### src/rtl/pipe_stage_reg.sv
// Inter-stage pipeline register: MODE 0 stall-vector latch (1 cycle, in_ready=~stall[S]) or MODE 1 valid/ready stage with 2-entry skid (1 cycle, full rate).
// Optional saturating performance counters are built when PIPE_STAGE_PERF_EN is defined; otherwise perf_* read 0.
module pipe_stage_reg #(
    parameter int                DATA_W    = 32*8,
    parameter int                STALL_W   = 6,
    parameter int                STAGE_IDX = 3,
    parameter int                MODE      = 0,
    parameter logic [DATA_W-1:0] NOP_DATA  = '0
) (
    input  logic               i_cpu_clk_50M,
    input  logic               i_cpu_rst,
    input  logic [STALL_W-1:0] i_stall,
    input  logic               i_flush,
    input  logic               i_in_valid,
    input  logic [DATA_W-1:0]  i_in_data,
    output logic               o_in_ready,
    output logic               o_out_valid,
    output logic [DATA_W-1:0]  o_out_data,
    input  logic               i_out_ready,
    input  logic               i_perf_clr,
    output logic [31:0]        o_perf_stall,
    output logic [31:0]        o_perf_bubble,
    output logic [31:0]        o_perf_flush
);

    typedef enum logic [1:0] {ST_EMPTY, ST_ONE, ST_FULL} state_t;

    state_t            r_state, w_nxt_state;
    logic              r_out_valid, w_nxt_valid;
    logic [DATA_W-1:0] r_out_data, w_nxt_data;
    logic [DATA_W-1:0] r_skid_data, w_nxt_skid;
    logic              r_in_ready, w_nxt_in_ready;

    logic [STALL_W:0]  w_stall_ext;
    logic              w_s, w_n, w_accept, w_send, w_unused;

    // Top stall bit has no downstream owner, so the extension bit reads as 0.
    assign w_stall_ext = {1'b0, i_stall};
    assign w_s         = w_stall_ext[STAGE_IDX];
    assign w_n         = w_stall_ext[STAGE_IDX+1];
    assign w_unused    = ^{i_stall, i_perf_clr};

    assign o_in_ready  = (MODE == 0) ? (~w_s & ~i_cpu_rst) : (r_in_ready & ~i_cpu_rst);
    assign w_accept    = i_in_valid & o_in_ready;
    assign w_send      = r_out_valid & i_out_ready;
    assign o_out_valid = r_out_valid;
    assign o_out_data  = r_out_data;

    always_comb begin
        w_nxt_state    = r_state;
        w_nxt_valid    = r_out_valid;
        w_nxt_data     = r_out_data;
        w_nxt_skid     = r_skid_data;
        w_nxt_in_ready = r_in_ready;
        if (MODE == 0) begin
            w_nxt_state = ST_EMPTY;
            if (!w_s) begin
                w_nxt_valid = i_in_valid;
                w_nxt_data  = i_in_valid ? i_in_data : NOP_DATA;
            end else if (!w_n) begin
                w_nxt_valid = 1'b0;
                w_nxt_data  = NOP_DATA;
            end
        end else begin
            case (r_state)
                ST_EMPTY: begin
                    if (w_accept) begin
                        w_nxt_state = ST_ONE;
                        w_nxt_valid = 1'b1;
                        w_nxt_data  = i_in_data;
                    end
                end
                ST_ONE: begin
                    if (w_accept && !w_send) begin
                        w_nxt_state = ST_FULL;
                        w_nxt_skid  = i_in_data;
                    end else if (w_accept && w_send) begin
                        w_nxt_data  = i_in_data;
                    end else if (w_send) begin
                        w_nxt_state = ST_EMPTY;
                        w_nxt_valid = 1'b0;
                        w_nxt_data  = NOP_DATA;
                    end
                end
                ST_FULL: begin
                    if (w_send) begin
                        w_nxt_state = ST_ONE;
                        w_nxt_data  = r_skid_data;
                    end
                end
                default: begin
                    w_nxt_state = ST_EMPTY;
                    w_nxt_valid = 1'b0;
                    w_nxt_data  = NOP_DATA;
                end
            endcase
            w_nxt_in_ready = (w_nxt_state != ST_FULL);
        end
    end

    always_ff @(posedge i_cpu_clk_50M) begin
        if (i_cpu_rst) begin
            r_state     <= ST_EMPTY;
            r_out_valid <= 1'b0;
            r_out_data  <= NOP_DATA;
            r_skid_data <= NOP_DATA;
            r_in_ready  <= 1'b0;
        end else if (i_flush) begin
            r_state     <= ST_EMPTY;
            r_out_valid <= 1'b0;
            r_out_data  <= NOP_DATA;
            r_skid_data <= NOP_DATA;
            r_in_ready  <= 1'b1;
        end else begin
            r_state     <= w_nxt_state;
            r_out_valid <= w_nxt_valid;
            r_out_data  <= w_nxt_data;
            r_skid_data <= w_nxt_skid;
            r_in_ready  <= w_nxt_in_ready;
        end
    end

`ifdef PIPE_STAGE_PERF_EN
    logic [31:0] r_perf_stall, r_perf_bubble, r_perf_flush;
    logic        w_inc_stall, w_inc_bubble, w_inc_flush;

    // Skid entry can only exist alongside a valid main entry, so r_out_valid covers both.
    assign w_inc_stall  = ~i_flush & r_out_valid & ((MODE == 0) ? (w_s & w_n) : ~i_out_ready);
    assign w_inc_bubble = ~i_flush & ((MODE == 0) ? (w_s & ~w_n) : (~r_out_valid & ~i_in_valid));
    assign w_inc_flush  = i_flush & r_out_valid;

    always_ff @(posedge i_cpu_clk_50M) begin
        if (i_cpu_rst || i_perf_clr) begin
            r_perf_stall  <= 32'd0;
            r_perf_bubble <= 32'd0;
            r_perf_flush  <= 32'd0;
        end else begin
            if (w_inc_stall  && !(&r_perf_stall))  r_perf_stall  <= r_perf_stall  + 32'd1;
            if (w_inc_bubble && !(&r_perf_bubble)) r_perf_bubble <= r_perf_bubble + 32'd1;
            if (w_inc_flush  && !(&r_perf_flush))  r_perf_flush  <= r_perf_flush  + 32'd1;
        end
    end

    assign o_perf_stall  = r_perf_stall;
    assign o_perf_bubble = r_perf_bubble;
    assign o_perf_flush  = r_perf_flush;
`else
    assign o_perf_stall  = 32'd0;
    assign o_perf_bubble = 32'd0;
    assign o_perf_flush  = 32'd0;
`endif

endmodule

### config.mk
export PLATFORM = ihp-sg13g2
export DESIGN_NAME = pipe_stage_reg
export DESIGN_NICKNAME = d
export VERILOG_FILES = /design/src/rtl/pipe_stage_reg.sv
export SDC_FILE = /design/constraint.sdc
export NUM_CORES = 1
export LEC_CHECK = 0
export BUFFER_PORTS_ARGS = -buffer_cell sg13g2_buf_2
export CORE_ASPECT_RATIO = 2
export CORE_MARGIN = 20
export CORE_UTILIZATION = 49
export DETAILED_ROUTE_END_ITERATION = 10
export HOLD_SLACK_MARGIN = 0.15
export PLACE_DENSITY = 0.9
export SLEW_MARGIN = 20
export SYNTH_ARGS = -nofsm -noshare
export SYNTH_HDL_FRONTEND = slang
export SYNTH_SLANG_ARGS = --single-unit
### constraint.sdc
create_clock -name i_cpu_clk_50M -period 1.2 [get_ports i_cpu_clk_50M]
set_clock_uncertainty 0.15 [all_clocks]
set_input_delay 0.24 -clock i_cpu_clk_50M [delete_from_list [all_inputs] [get_ports i_cpu_clk_50M]]
set_output_delay 0.24 -clock i_cpu_clk_50M [all_outputs]
set_load 0.01 [all_outputs]
**Word level (Yosys, flattened, before mapping)**

Index checks and enable logic that the tools add are counted.

- Eq/ne operators: 1
- Muxes and demuxes: 5
- Bitwise logic cells: 3
- Reduce and logical (&&, ||, !) cells: 1

Operators by type and width:

| operator | number |
|---|---|
| two-way mux 256 bit | 3 |
| two-way mux 1 bit | 2 |
| != test 2 bit (second input constant) | 1 |
| inverter 1 bit | 2 |
| OR reduction 2 bit | 1 |
| AND 1 bit | 1 |

- Flip-flop bits (word level): 257
- Input bits: 268
- Output and inout port bits: 354
- Word-level logic and storage cells: 12

**Longest topological paths before layout**

Gate-level depths: netlist of run 1.

- Depth after elaboration: 2
- Gate-level depth with buffers: 6
- Gate-level depth less buffers: 2

**Worst setup path before layout of run 1**

OpenSTA, ideal clock, no wires.

- Kind: input-to-output
- Start: input port i_stall[3]
- End: output port o_in_ready
- Data arrival time: 0.642 ns
- Slack: 0.168 ns
- Stages: 5
- Buffers on the path: 4
- Cell sequence: buf_8 buf_16 buf_16 buf_8 nor2_1

- Longest elaborated chain between the ends: 2

RTL lines:

| element | RTL line | text |
|---|---|---|
| start: declaration | 12 | `input logic [STALL_W-1:0] i_stall,` |
| inverter 1 bit | 43 | `assign o_in_ready = (MODE == 0) ? (~w_s & ~i_cpu_rst) : (r_in_ready & ~i_cpu_rst);` |
| AND 1 bit | 43 |  |
| end: declaration | 16 | `output logic o_in_ready,` |

Every way passes these cells.

==> results of run 1 <==
==> power by group through the flow <==
stage	Clock [mW]	Combinational, mW	Sequential (mW)
2_1_floorplan	0	0.977	12.0
3_3_place_gp	0	1.54	11.9
3_5_place_dp	0	1.59	11.9
4_1_cts	8.89	2.15	11.8
5_1_grt	9.26	2.50	11.9
6_report	9.00	2.39	11.9
==> worst max-delay path: cells and delay by family, from the launching register on <==
family	cells	cell delay, ns
buffers and inverters	1	0.41
DFF	1	0.20
AOI/OAI and AO/OA	1	0.13
and+or+nand+nor	1	0.12
==> final cells by class <==
class	count	area, sq um	area share
multi-input cells	773	7940	0.2132
clock buffers	50	2268	0.06091
repair buffers	1059	11870	0.3187
flip-flops and latches	257	12590	0.3381
tie cells	353	2562	0.06881
clock inverters	1	5.443	0.0001462
==> path summary, 6_finish.rpt <==
kind	from	endpoint	cells after the start
setup reg to reg	o_out_data[212]$_SDFFE_PP0P_	o_out_data[212]$_SDFFE_PP0P_	3
setup / recovery	o_out_data[212]$_SDFFE_PP0P_	o_out_data[212]$_SDFFE_PP0P_	3
hold reg to reg	o_out_data[139]$_SDFFE_PP0P_	o_out_data[139]$_SDFFE_PP0P_	2
hold / removal	o_out_data[139]$_SDFFE_PP0P_	o_out_data[139]$_SDFFE_PP0P_	2
==> placed cells by master, fill, tap and decap left out <==
master / n
nand3_1: 257
buf_1: 164
nor2_1: 1
dlygate4sd2_1: 1
buf_16: 50
tiehi: 257
dfrbpq_1: 257
dlygate4sd3_1: 268
or2_1: 1
buf_2: 576
inv_1: 1
nand3b_1: 256
buf_4: 13
nand2b_1: 1
buf_8: 37
a21oi_1: 257
tielo: 96
==> state kept, by name, indices dropped and copies added, names as in the netlist <==
name,count
o_out_data,256
o_out_valid,1
==> what timing repair did <==
| item | in CTS | in global routing |
|---|---|---|
| setup endpoints to repair | 0 | 5 |
| gates resized for setup | 0 | 5 |
| endpoints found under the hold margin | 256 | 0 |
| hold buffers | 271 | 0 |
==> stage by stage <==
stage / power, mW / setup TNS [ns] / worst slack [ns] / instance area [sq um] / util
3_5_place_dp: 13.53 / -6.796 / -0.1388 / 30550 / 0.6477
2_1_floorplan: 12.93 / 0 / 0.1684 / 25960 / -
3_3_place_gp: 13.48 / -1.805 / -0.06771 / 30530 / 0.6471
4_1_cts: 22.89 / 0 / 0.004687 / 37250 / 0.7897
5_1_grt: 23.63 / 0 / 0.03103 / 37230 / 0.7892
6_report: 23.25 / 0 / 0.05056 / 37230 / 0.7892
==> routing by layer <==
layer,vias up,track usage,share of wire
Metal5,-,0.001017,0.0044
Metal3,1445,0.2554,0.41
Metal4,66,0.04822,0.13
Metal1,6748,-,-
Metal2,7759,0.4516,0.46
==> kinds of logic (layout without fill, tap and decap cells) <==
| logic type | count (synthesis) | count (layout) | share of synthesized area |
|---|---|---|---|
| buf+inv | 241 | 1110 | 0.1226 |
| compound gates | 257 | 257 | 0.09957 |
| simple gates | 516 | 516 | 0.2395 |
| flops | 257 | 257 | 0.5377 |
| other cells | 2 | 353 | 0.0006199 |
==> results.json, run 1 <==
{
  "finalHoldViolations": 0,
  "cts_tree": "built",
  "dpl.cell_count": 2173,
  "p_sw_frac": 0.1800,
  "yosysWarnings": 1,
  "numCtsBuffers": 42,
  "p_int_mw": 19.06,
  "cts_max_level": 3,
  "report.final.setup_viol": 0,
  "coreArea_sq_mm": 0.04718,
  "clk_latency_ns": 0.26,
  "diodes": 0,
  "wl_metal2_mm": 43.77,
  "ys_seq_area_frac": 0.5377,
  "avgSynthCellArea_sq_um": 18.39,
  "crit_chain": "dlygate4sd3_1 -> nand3_1 -> a21oi_1",
  "combPwrFrac": 0.103,
  "fmax_mhz": 870.0,
  "drtIter0Drc": 1889,
  "powerDensity_mw_per_mm2": 624.4,
  "fillers": 1430,
  "die_w_um": 194.6,
  "final_antenna_net_count": 0,
  "via_per_inst": 6.425,
  "grt_max_degree": 9,
  "clock-sinks": 257,
  "wire_per_inst_um": 38.45,
  "synth.largest_area_cell": "dfrbpq_1",
  "p_clk_frac": 0.387,
  "final_cells": 2493,
  "synth_top_area_share": 0.5377,
  "max-vdd-ir-drop_uv": 8219,
  "switching_power_mw": 4.185,
  "grt_pass1_vias": 15350,
  "path_class": "reg -> reg",
  "routed-wl-metal4_mm": 12.25,
  "hold_path.class": "reg -> reg",
  "place_hpwl_mm": 58.17,
  "syn_area_sq_mm": 0.02341,
  "drv_fanout": 0,
  "grt_usage": 0.1818,
  "routed_wl_mm": 95.87,
  "initial_core_util": 0.4963,
  "synth.top_cells.by_area": "dfrbpq_1 (54%), nand3b_1 (14%), a21oi_1 (10%), nand3_1 (10%), buf_8 (4.8%)",
  "cp_slowest_stage_delay_ns": 0.41,
  "maxCapViolCount": 0,
  "worst-r2r-setup-slack_ns": 0.05,
  "synth_ff_type": "dfrbpq_1",
  "pwr-share-seq": 0.510,
  "cts_root_buffer": "buf_16",
  "finalCritPeriodShare": 0.9579,
  "relSlewSlack": 0.9115,
  "antenna_found_initial": 0,
  "fin_crit_ns": 1.149,
  "wl_metal3_mm": 39.42,
  "yosys.cell_types.count": 14,
  "syn_inst": 1273,
  "drc": 0,
  "fp.dieH_um": 349.1,
  "worstPathArrival_ns": 1.12,
  "endpoint_kind": "flop",
  "rsz0062_at_grt": "no",
  "slew_violations": 0,
  "p_leak_nw": 1045,
  "whs_ns": 0.1469,
  "row_count": 81,
  "clkTransAtPathRegs_ns": 0.03,
  "drive_above_1_share": 0.2712,
  "cts_setup_buffers": 0,
  "nNetsFinal": 2754,
  "boundaryPins": 622,
  "grt-ovfl-total": 0,
  "ys_top_cells_by_count": "a21oi_1 (257), dfrbpq_1 (257), nand3_1 (257)",
  "via_count": 16020,
  "synth-seq-cells": 257,
  "area_growth_pct": 59.02,
  "worst_ep_required_time_ns": 1.17,
  "fp.dieArea_sq_mm": 0.06793,
  "num_tap_cells": 0,
  "clk_path_buf_depth": 3,
  "portBuffers": 519,
  "grt_pass1_wl_mm": 135.8,
  "critPathMaxFanout": 2,
  "start_kind": "flop",
  "place_congestion": 0.6889,
  "slowest_stage": "dlygate4sd3_1",
  "status": "finished, final reports clean",
  "first_pass_iters": 5,
  "worstMarginPinSlew_ns": 0.2218
}
No activity file was read; power rests on OpenSTA's default activity.
==> run 2: changes to the inputs <==
--- a/config.mk
+++ b/config.mk
@@ -11,7 +11,7 @@
 export CORE_UTILIZATION = 49
 export DETAILED_ROUTE_END_ITERATION = 10
 export HOLD_SLACK_MARGIN = 0.15
-export PLACE_DENSITY = 0.9
+export PLACE_DENSITY = 0.78
 export SLEW_MARGIN = 20
 export SYNTH_ARGS = -nofsm -noshare
 export SYNTH_HDL_FRONTEND = slang
==> constraint.sdc (replaced) <==
create_clock -name i_cpu_clk_50M -period 1.1 [get_ports i_cpu_clk_50M]
set_clock_uncertainty 0.15 [all_clocks]
set_input_delay 0.22 -clock i_cpu_clk_50M [delete_from_list [all_inputs] [get_ports i_cpu_clk_50M]]
set_output_delay 0.22 -clock i_cpu_clk_50M [all_outputs]
set_load 0.01 [all_outputs]
==> run 2 against run 1 <==
Against the previous run: worst hold slack improved by 0.0023 ns; die area did not move; count of clock-buffer cells in the layout unchanged; combinational power rose by 18%; critical path depth unchanged; first-iteration DRC count shrank 17%; wire length decreased by 0.49%; sequential share of layout area shrank 1.4 points; sequential power up 8%; via count up 0.11%.
==> results.json, run 2 (same netlist as run 1, synthesis figures left out) <==
{
  "status": "finished, final reports clean",
  "path_depth": 3,
  "wl_metal2_mm": 45.95,
  "worst_ep_required_time_ns": 1.08,
  "diodes": 0,
  "maxCapViolCount": 0,
  "clk_latency_ns": 0.27,
  "multiInputGateArea_sq_mm": 0.007962,
  "final_antenna_net_count": 0,
  "portBuffers": 519,
  "initial_core_util": 0.4963,
  "fin_area_sq_mm": 0.03886,
  "seqCellArea_sq_mm": 0.01259,
  "grt_pass1_vias": 15730,
  "drtIter0Drc": 1566,
  "largest_register_ffs": 256,
  "endpoint_kind": "flop",
  "fmax_mhz": 912.3,
  "wire_per_inst_um": 37.54,
  "hold_depth": 2,
  "routed_wl_mm": 95.40,
  "drv_fanout": 0,
  "layout_common_cells": "buf_2 (573), dlygate4sd3_1 (306), nand3_1 (257), dfrbpq_1 (257), tiehi (257)",
  "fin_crit_ns": 1.096,
  "top_layer_used": "Metal5",
  "start_kind": "flop",
  "wl_metal3_mm": 40.00,
  "cts_root_buffer": "buf_16",
  "via_count": 16040,
  "slowest_stage": "dlygate4sd3_1",
  "power_mw": 25.56,
  "cts_setup_buffers": 0,
  "max-vdd-ir-drop_uv": 8598,
  "drc": 0,
  "cp_slowest_stage_delay_ns": 0.40,
  "grt-ovfl-total": 0,
  "worstPathArrival_ns": 1.07,
  "clkTransAtPathRegs_ns": 0.02,
  "finalCritPeriodShare": 0.9965,
  "coreArea_sq_mm": 0.04718,
  "reg2regPathDepth": 3,
  "routed-wl-metal4_mm": 9.292,
  "hold_path.class": "reg -> reg",
  "grt_max_degree": 9,
  "relSlewSlack": 0.9189,
  "via_per_inst": 6.311,
  "fp.dieArea_sq_mm": 0.06793,
  "powerDensity_mw_per_mm2": 657.7,
  "final_core_util": 0.8238,
  "clock-sinks": 257,
  "antenna_found_initial": 0,
  "die_w_um": 194.6,
  "boundaryPins": 622,
  "place_hpwl_mm": 57.28,
  "clk_path_buf_depth": 3,
  "worstMarginPinSlew_ns": 0.2033,
  "nNetsFinal": 2802,
  "crit_family": "buffers and inverters",
  "slew_violations": 0,
  "place_congestion": 0.7020,
  "finalHoldViolations": 0,
  "num_tap_cells": 0,
  "drive_above_1_share": 0.2932,
  "grt_pass1_wl_mm": 137.1,
  "fillers": 1321,
  "placed_area_sq_mm": 0.03155,
  "cts_tree": "built",
  "critPathBufInv": 1,
  "p_leak_nw": 985.5,
  "crit_chain": "dlygate4sd3_1 -> nand3_1 -> a21oi_1",
  "grt_usage": 0.1820,
  "path_class": "reg -> reg",
  "final_common_cell": "buf_2",
  "cts_max_level": 3,
  "critPathMaxFanout": 2,
  "first_pass_iters": 5,
  "report.final.setup_viol": 0,
  "fp.dieH_um": 349.1,
  "area_growth_pct": 65.97,
  "row_count": 81,
  "numCtsBuffers": 42
}
run 2: report_power, final:
part	switching, mW	total, mW	internal, mW
registers	0.0687	12.9	12.9
logic	1.31	2.82	1.51
clock network	3.19	9.80	6.61
run 2: metal layers:
layer | vias up | global-route usage
Metal1 | 6843 | -
Metal2 | 7995 | 0.4647
Metal3 | 1173 | 0.2607
Metal4 | 25 | 0.03038
Metal5 | - | 0
run 2: metrics by stage:
step	setup TNS, ns	hold WS, ns	worst slack (ns)	instances
6_report	0	0.1491	0.003887	2541
5_1_grt	-0.02040	0.1586	-0.01664	2541
4_1_cts	0	0.1500	0.01494	2543
3_5_place_dp	-17.89	0.1344	-0.2786	2184
3_3_place_gp	-10.78	0.1312	-0.08614	2181
2_1_floorplan	0	0.1485	0.1084	1624
run 2: path summary, 6_finish.rpt:
| path | from | end | slack [ns] |
|---|---|---|---|
| hold / removal | o_out_data[212]$_SDFFE_PP0P_ | o_out_data[212]$_SDFFE_PP0P_ | 0.15 |
| hold reg to reg | o_out_data[212]$_SDFFE_PP0P_ | o_out_data[212]$_SDFFE_PP0P_ | 0.15 |
| setup reg to reg | o_out_data[114]$_SDFFE_PP0P_ | o_out_data[114]$_SDFFE_PP0P_ | 0.004 |
| setup / recovery | o_out_data[114]$_SDFFE_PP0P_ | o_out_data[114]$_SDFFE_PP0P_ | 0.004 |
run 2: timing repair:
| action | in CTS | in global routing |
|---|---|---|
| pin swaps | 0 | 2 |
| hold buffers | 308 | 0 |
| endpoints found under the hold margin | 256 | 0 |
| gates resized for setup | 3 | 7 |
| endpoints found under the setup margin | 2 | 17 |
run 2: tightest hold or removal path: cells and delay by family (launching register included):
kind,cells,cell delay (ns)
AO/OA/AOI/OAI,1,0.05
flip-flops,1,0.17
AND/OR/NAND/NOR,1,0.04
run 2: area by class of cell:
class                   instances  area share
clock buffers                  50     0.05836
clock inverters                 1   0.0001401
repair buffers               1107      0.3467
tie cells                     353     0.06592
flip-flops and latches        257      0.3240
multi-input cells             773      0.2049
==> run 3: changes to the inputs <==
--- a/config.mk
+++ b/config.mk
@@ -8,10 +8,11 @@
 export BUFFER_PORTS_ARGS = -buffer_cell sg13g2_buf_2
 export CORE_ASPECT_RATIO = 2
 export CORE_MARGIN = 20
-export CORE_UTILIZATION = 49
+export CORE_UTILIZATION = 50
+export CTS_BUF_LIST = sg13g2_buf_8
 export DETAILED_ROUTE_END_ITERATION = 10
 export HOLD_SLACK_MARGIN = 0.15
-export PLACE_DENSITY = 0.78
+export PLACE_DENSITY = 0.79
 export SLEW_MARGIN = 20
 export SYNTH_ARGS = -nofsm -noshare
 export SYNTH_HDL_FRONTEND = slang
==> run 3 against run 2 <==
Against the previous run: count of clock-buffer cells in the layout decreased by 1; core utilization is 1.1 points lower; via count down 1.5%; critical path depth stayed put; cell count fell by 1.4%; combinational power barely moved; maximum frequency up 3.2%; worst hold slack worse by 0.0022 ns; final area fell by 3.4%.
==> results.json, run 3 (same netlist as run 1, synthesis figures left out) <==
{
  "status": "finished, final reports clean",
  "crit_chain": "dlygate4sd3_1 -> nand3_1 -> a21oi_1",
  "placed_area_sq_mm": 0.03175,
  "numCtsBuffers": 42,
  "fin_area_sq_mm": 0.03753,
  "grt_max_degree": 9,
  "final_cells": 2506,
  "area_growth_pct": 60.26,
  "powerDensity_mw_per_mm2": 578.7,
  "finalCritPeriodShare": 0.9656,
  "grt_pass1_wl_mm": 130.4,
  "dpl.cell_count": 2176,
  "p_clk_frac": 0.275,
  "combPwrFrac": 0.131,
  "die_w_um": 193.0,
  "maxCapViolCount": 0,
  "grt_pass1_vias": 15270,
  "p_leak_nw": 963.4,
  "power_mw": 21.71,
  "cts_tree": "built",
  "start_kind": "flop",
  "grt_usage": 0.1762,
  "clock-sinks": 257,
  "grt-ovfl-total": 0,
  "coreArea_sq_mm": 0.04616,
  "fin_crit_ns": 1.062,
  "max-vdd-ir-drop_uv": 11550,
  "p_sw_frac": 0.1860,
  "clkTransAtPathRegs_ns": 0.03,
  "layout_common_cells": "buf_2 (567), dlygate4sd3_1 (278), nand3_1 (257), dfrbpq_1 (257), tiehi (257)",
  "portBuffers": 519,
  "num_tap_cells": 0,
  "report.final.setup_viol": 0,
  "worst-r2r-setup-slack_ns": 0.04,
  "antenna_found_initial": 0,
  "via_per_inst": 6.300,
  "place_congestion": 0.6646,
  "row_count": 80,
  "relSlewSlack": 0.9235,
  "cts_root_buffer": "buf_8",
  "final_common_cell": "buf_2",
  "worstMarginPinSlew_ns": 0.1917,
  "cts_max_level": 3,
  "path_class": "reg -> reg",
  "multiInputGateArea_sq_mm": 0.007967,
  "cp_slowest_stage_delay_ns": 0.39,
  "p_int_mw": 17.68,
  "drv_fanout": 0,
  "first_pass_iters": 5,
  "metal3_usage": 0.2542,
  "fillers": 1383,
  "hold_path.class": "reg -> reg",
  "initial_core_util": 0.5073,
  "drive_above_1_share": 0.2981,
  "clk_path_buf_depth": 3,
  "drc": 0,
  "top_usage_layer": "Metal2",
  "whs_ns": 0.1469,
  "drtIter0Drc": 1532,
  "place_hpwl_mm": 57.39,
  "switching_power_mw": 4.038,
  "clk_latency_ns": 0.29,
  "fmax_mhz": 941.5,
  "final_core_util": 0.8130,
  "routed_wl_mm": 92.23,
  "pwr-share-seq": 0.594,
  "wire_per_inst_um": 36.80,
  "slew_violations": 0,
  "rsz0062_at_grt": "no",
  "diodes": 0,
  "largest_register_ffs": 256,
  "worst_ep_required_time_ns": 1.10,
  "fp.dieArea_sq_mm": 0.06679,
  "worstPathArrival_ns": 1.06,
  "slowest_stage": "dlygate4sd3_1",
  "via_count": 15790,
  "final_antenna_net_count": 0,
  "fp.dieH_um": 346.0,
  "critPathMaxFanout": 2,
  "boundaryPins": 622,
  "grt_use_metal2": 0.4412,
  "finalHoldViolations": 0,
  "nNetsFinal": 2767,
  "endpoint_kind": "flop",
  "metal4_usage": 0.02964,
  "seqCellArea_sq_mm": 0.01259
}
## run 3: changes by cell type in the layout (fill, tap and decap cells not counted)
| cell | delta |
|---|---|
| buf_8 | +63 |
| buf_16 | -47 |
| dlygate4sd3_1 | -28 |
| buf_4 | -10 |
| buf_1 | -8 |
| buf_2 | -6 |
| a21oi_1 | -1 |
| a21oi_2 | +1 |
| inv_8 | +1 |
## run 3: cell type report
class | instances | share of cell area
tie | 353 | 0.06827
sequential | 257 | 0.3355
clock buffer | 49 | 0.03080
clock inverter | 2 | 0.0006286
multi-input combinational | 773 | 0.2123
timing repair buffer | 1072 | 0.3525
## run 3: power by group through the flow
stage / Sequential [mW] / Clock (mW) / Combinational [mW]
after CTS: 12.9 / 5.83 / 2.59
after global placement: 13.0 / 0 / 1.93
after global routing: 12.9 / 6.27 / 2.97
after floorplan: 13.0 / 0 / 1.07
after detailed placement: 13.0 / 0 / 1.97
final: 12.9 / 5.97 / 2.84
## run 3: repair_timing
item	4_1_cts	5_1_grt
endpoints found under the setup margin	13	13
resized for setup	2	8
hold endpoints to repair	256	3
hold buffers	276	3
cloned	0	0
setup buffers	1	0
pin swaps	0	3
## run 3: worst max-delay path: cells and delay by family, from the launching register on
kind	cells	cell delay, ns
AOI/OAI and AO/OA	1	0.11
buffers and inverters	1	0.39
and+or+nand+nor	1	0.07
DFF	1	0.21
## run 3: path summary, 6_finish.rpt
path                                start                           end  cells past startpoint
max          o_out_data[238]$_SDFFE_PP0P_  o_out_data[238]$_SDFFE_PP0P_                      3
min           o_out_data[92]$_SDFFE_PP0P_   o_out_data[92]$_SDFFE_PP0P_                      2
max reg2reg  o_out_data[238]$_SDFFE_PP0P_  o_out_data[238]$_SDFFE_PP0P_                      3
min reg2reg   o_out_data[92]$_SDFFE_PP0P_   o_out_data[92]$_SDFFE_PP0P_                      2
## run 3: metal layers
layer	vias up	share of wire	wire length (um)
Metal5	-	0.0024	218
Metal4	32	0.10	9624
Metal3	1188	0.42	39100
Metal2	7791	0.47	43280
Metal1	6778	-	-
## run 3: stage by stage
stage	setup TNS [ns]	setup slack, ns
finish	0	0.03781
global route	0	0.01125
CTS	0	0.02212
detailed placement	-26.13	-0.4584
global placement	-4.172	-0.06864
floorplan	0	0.1084
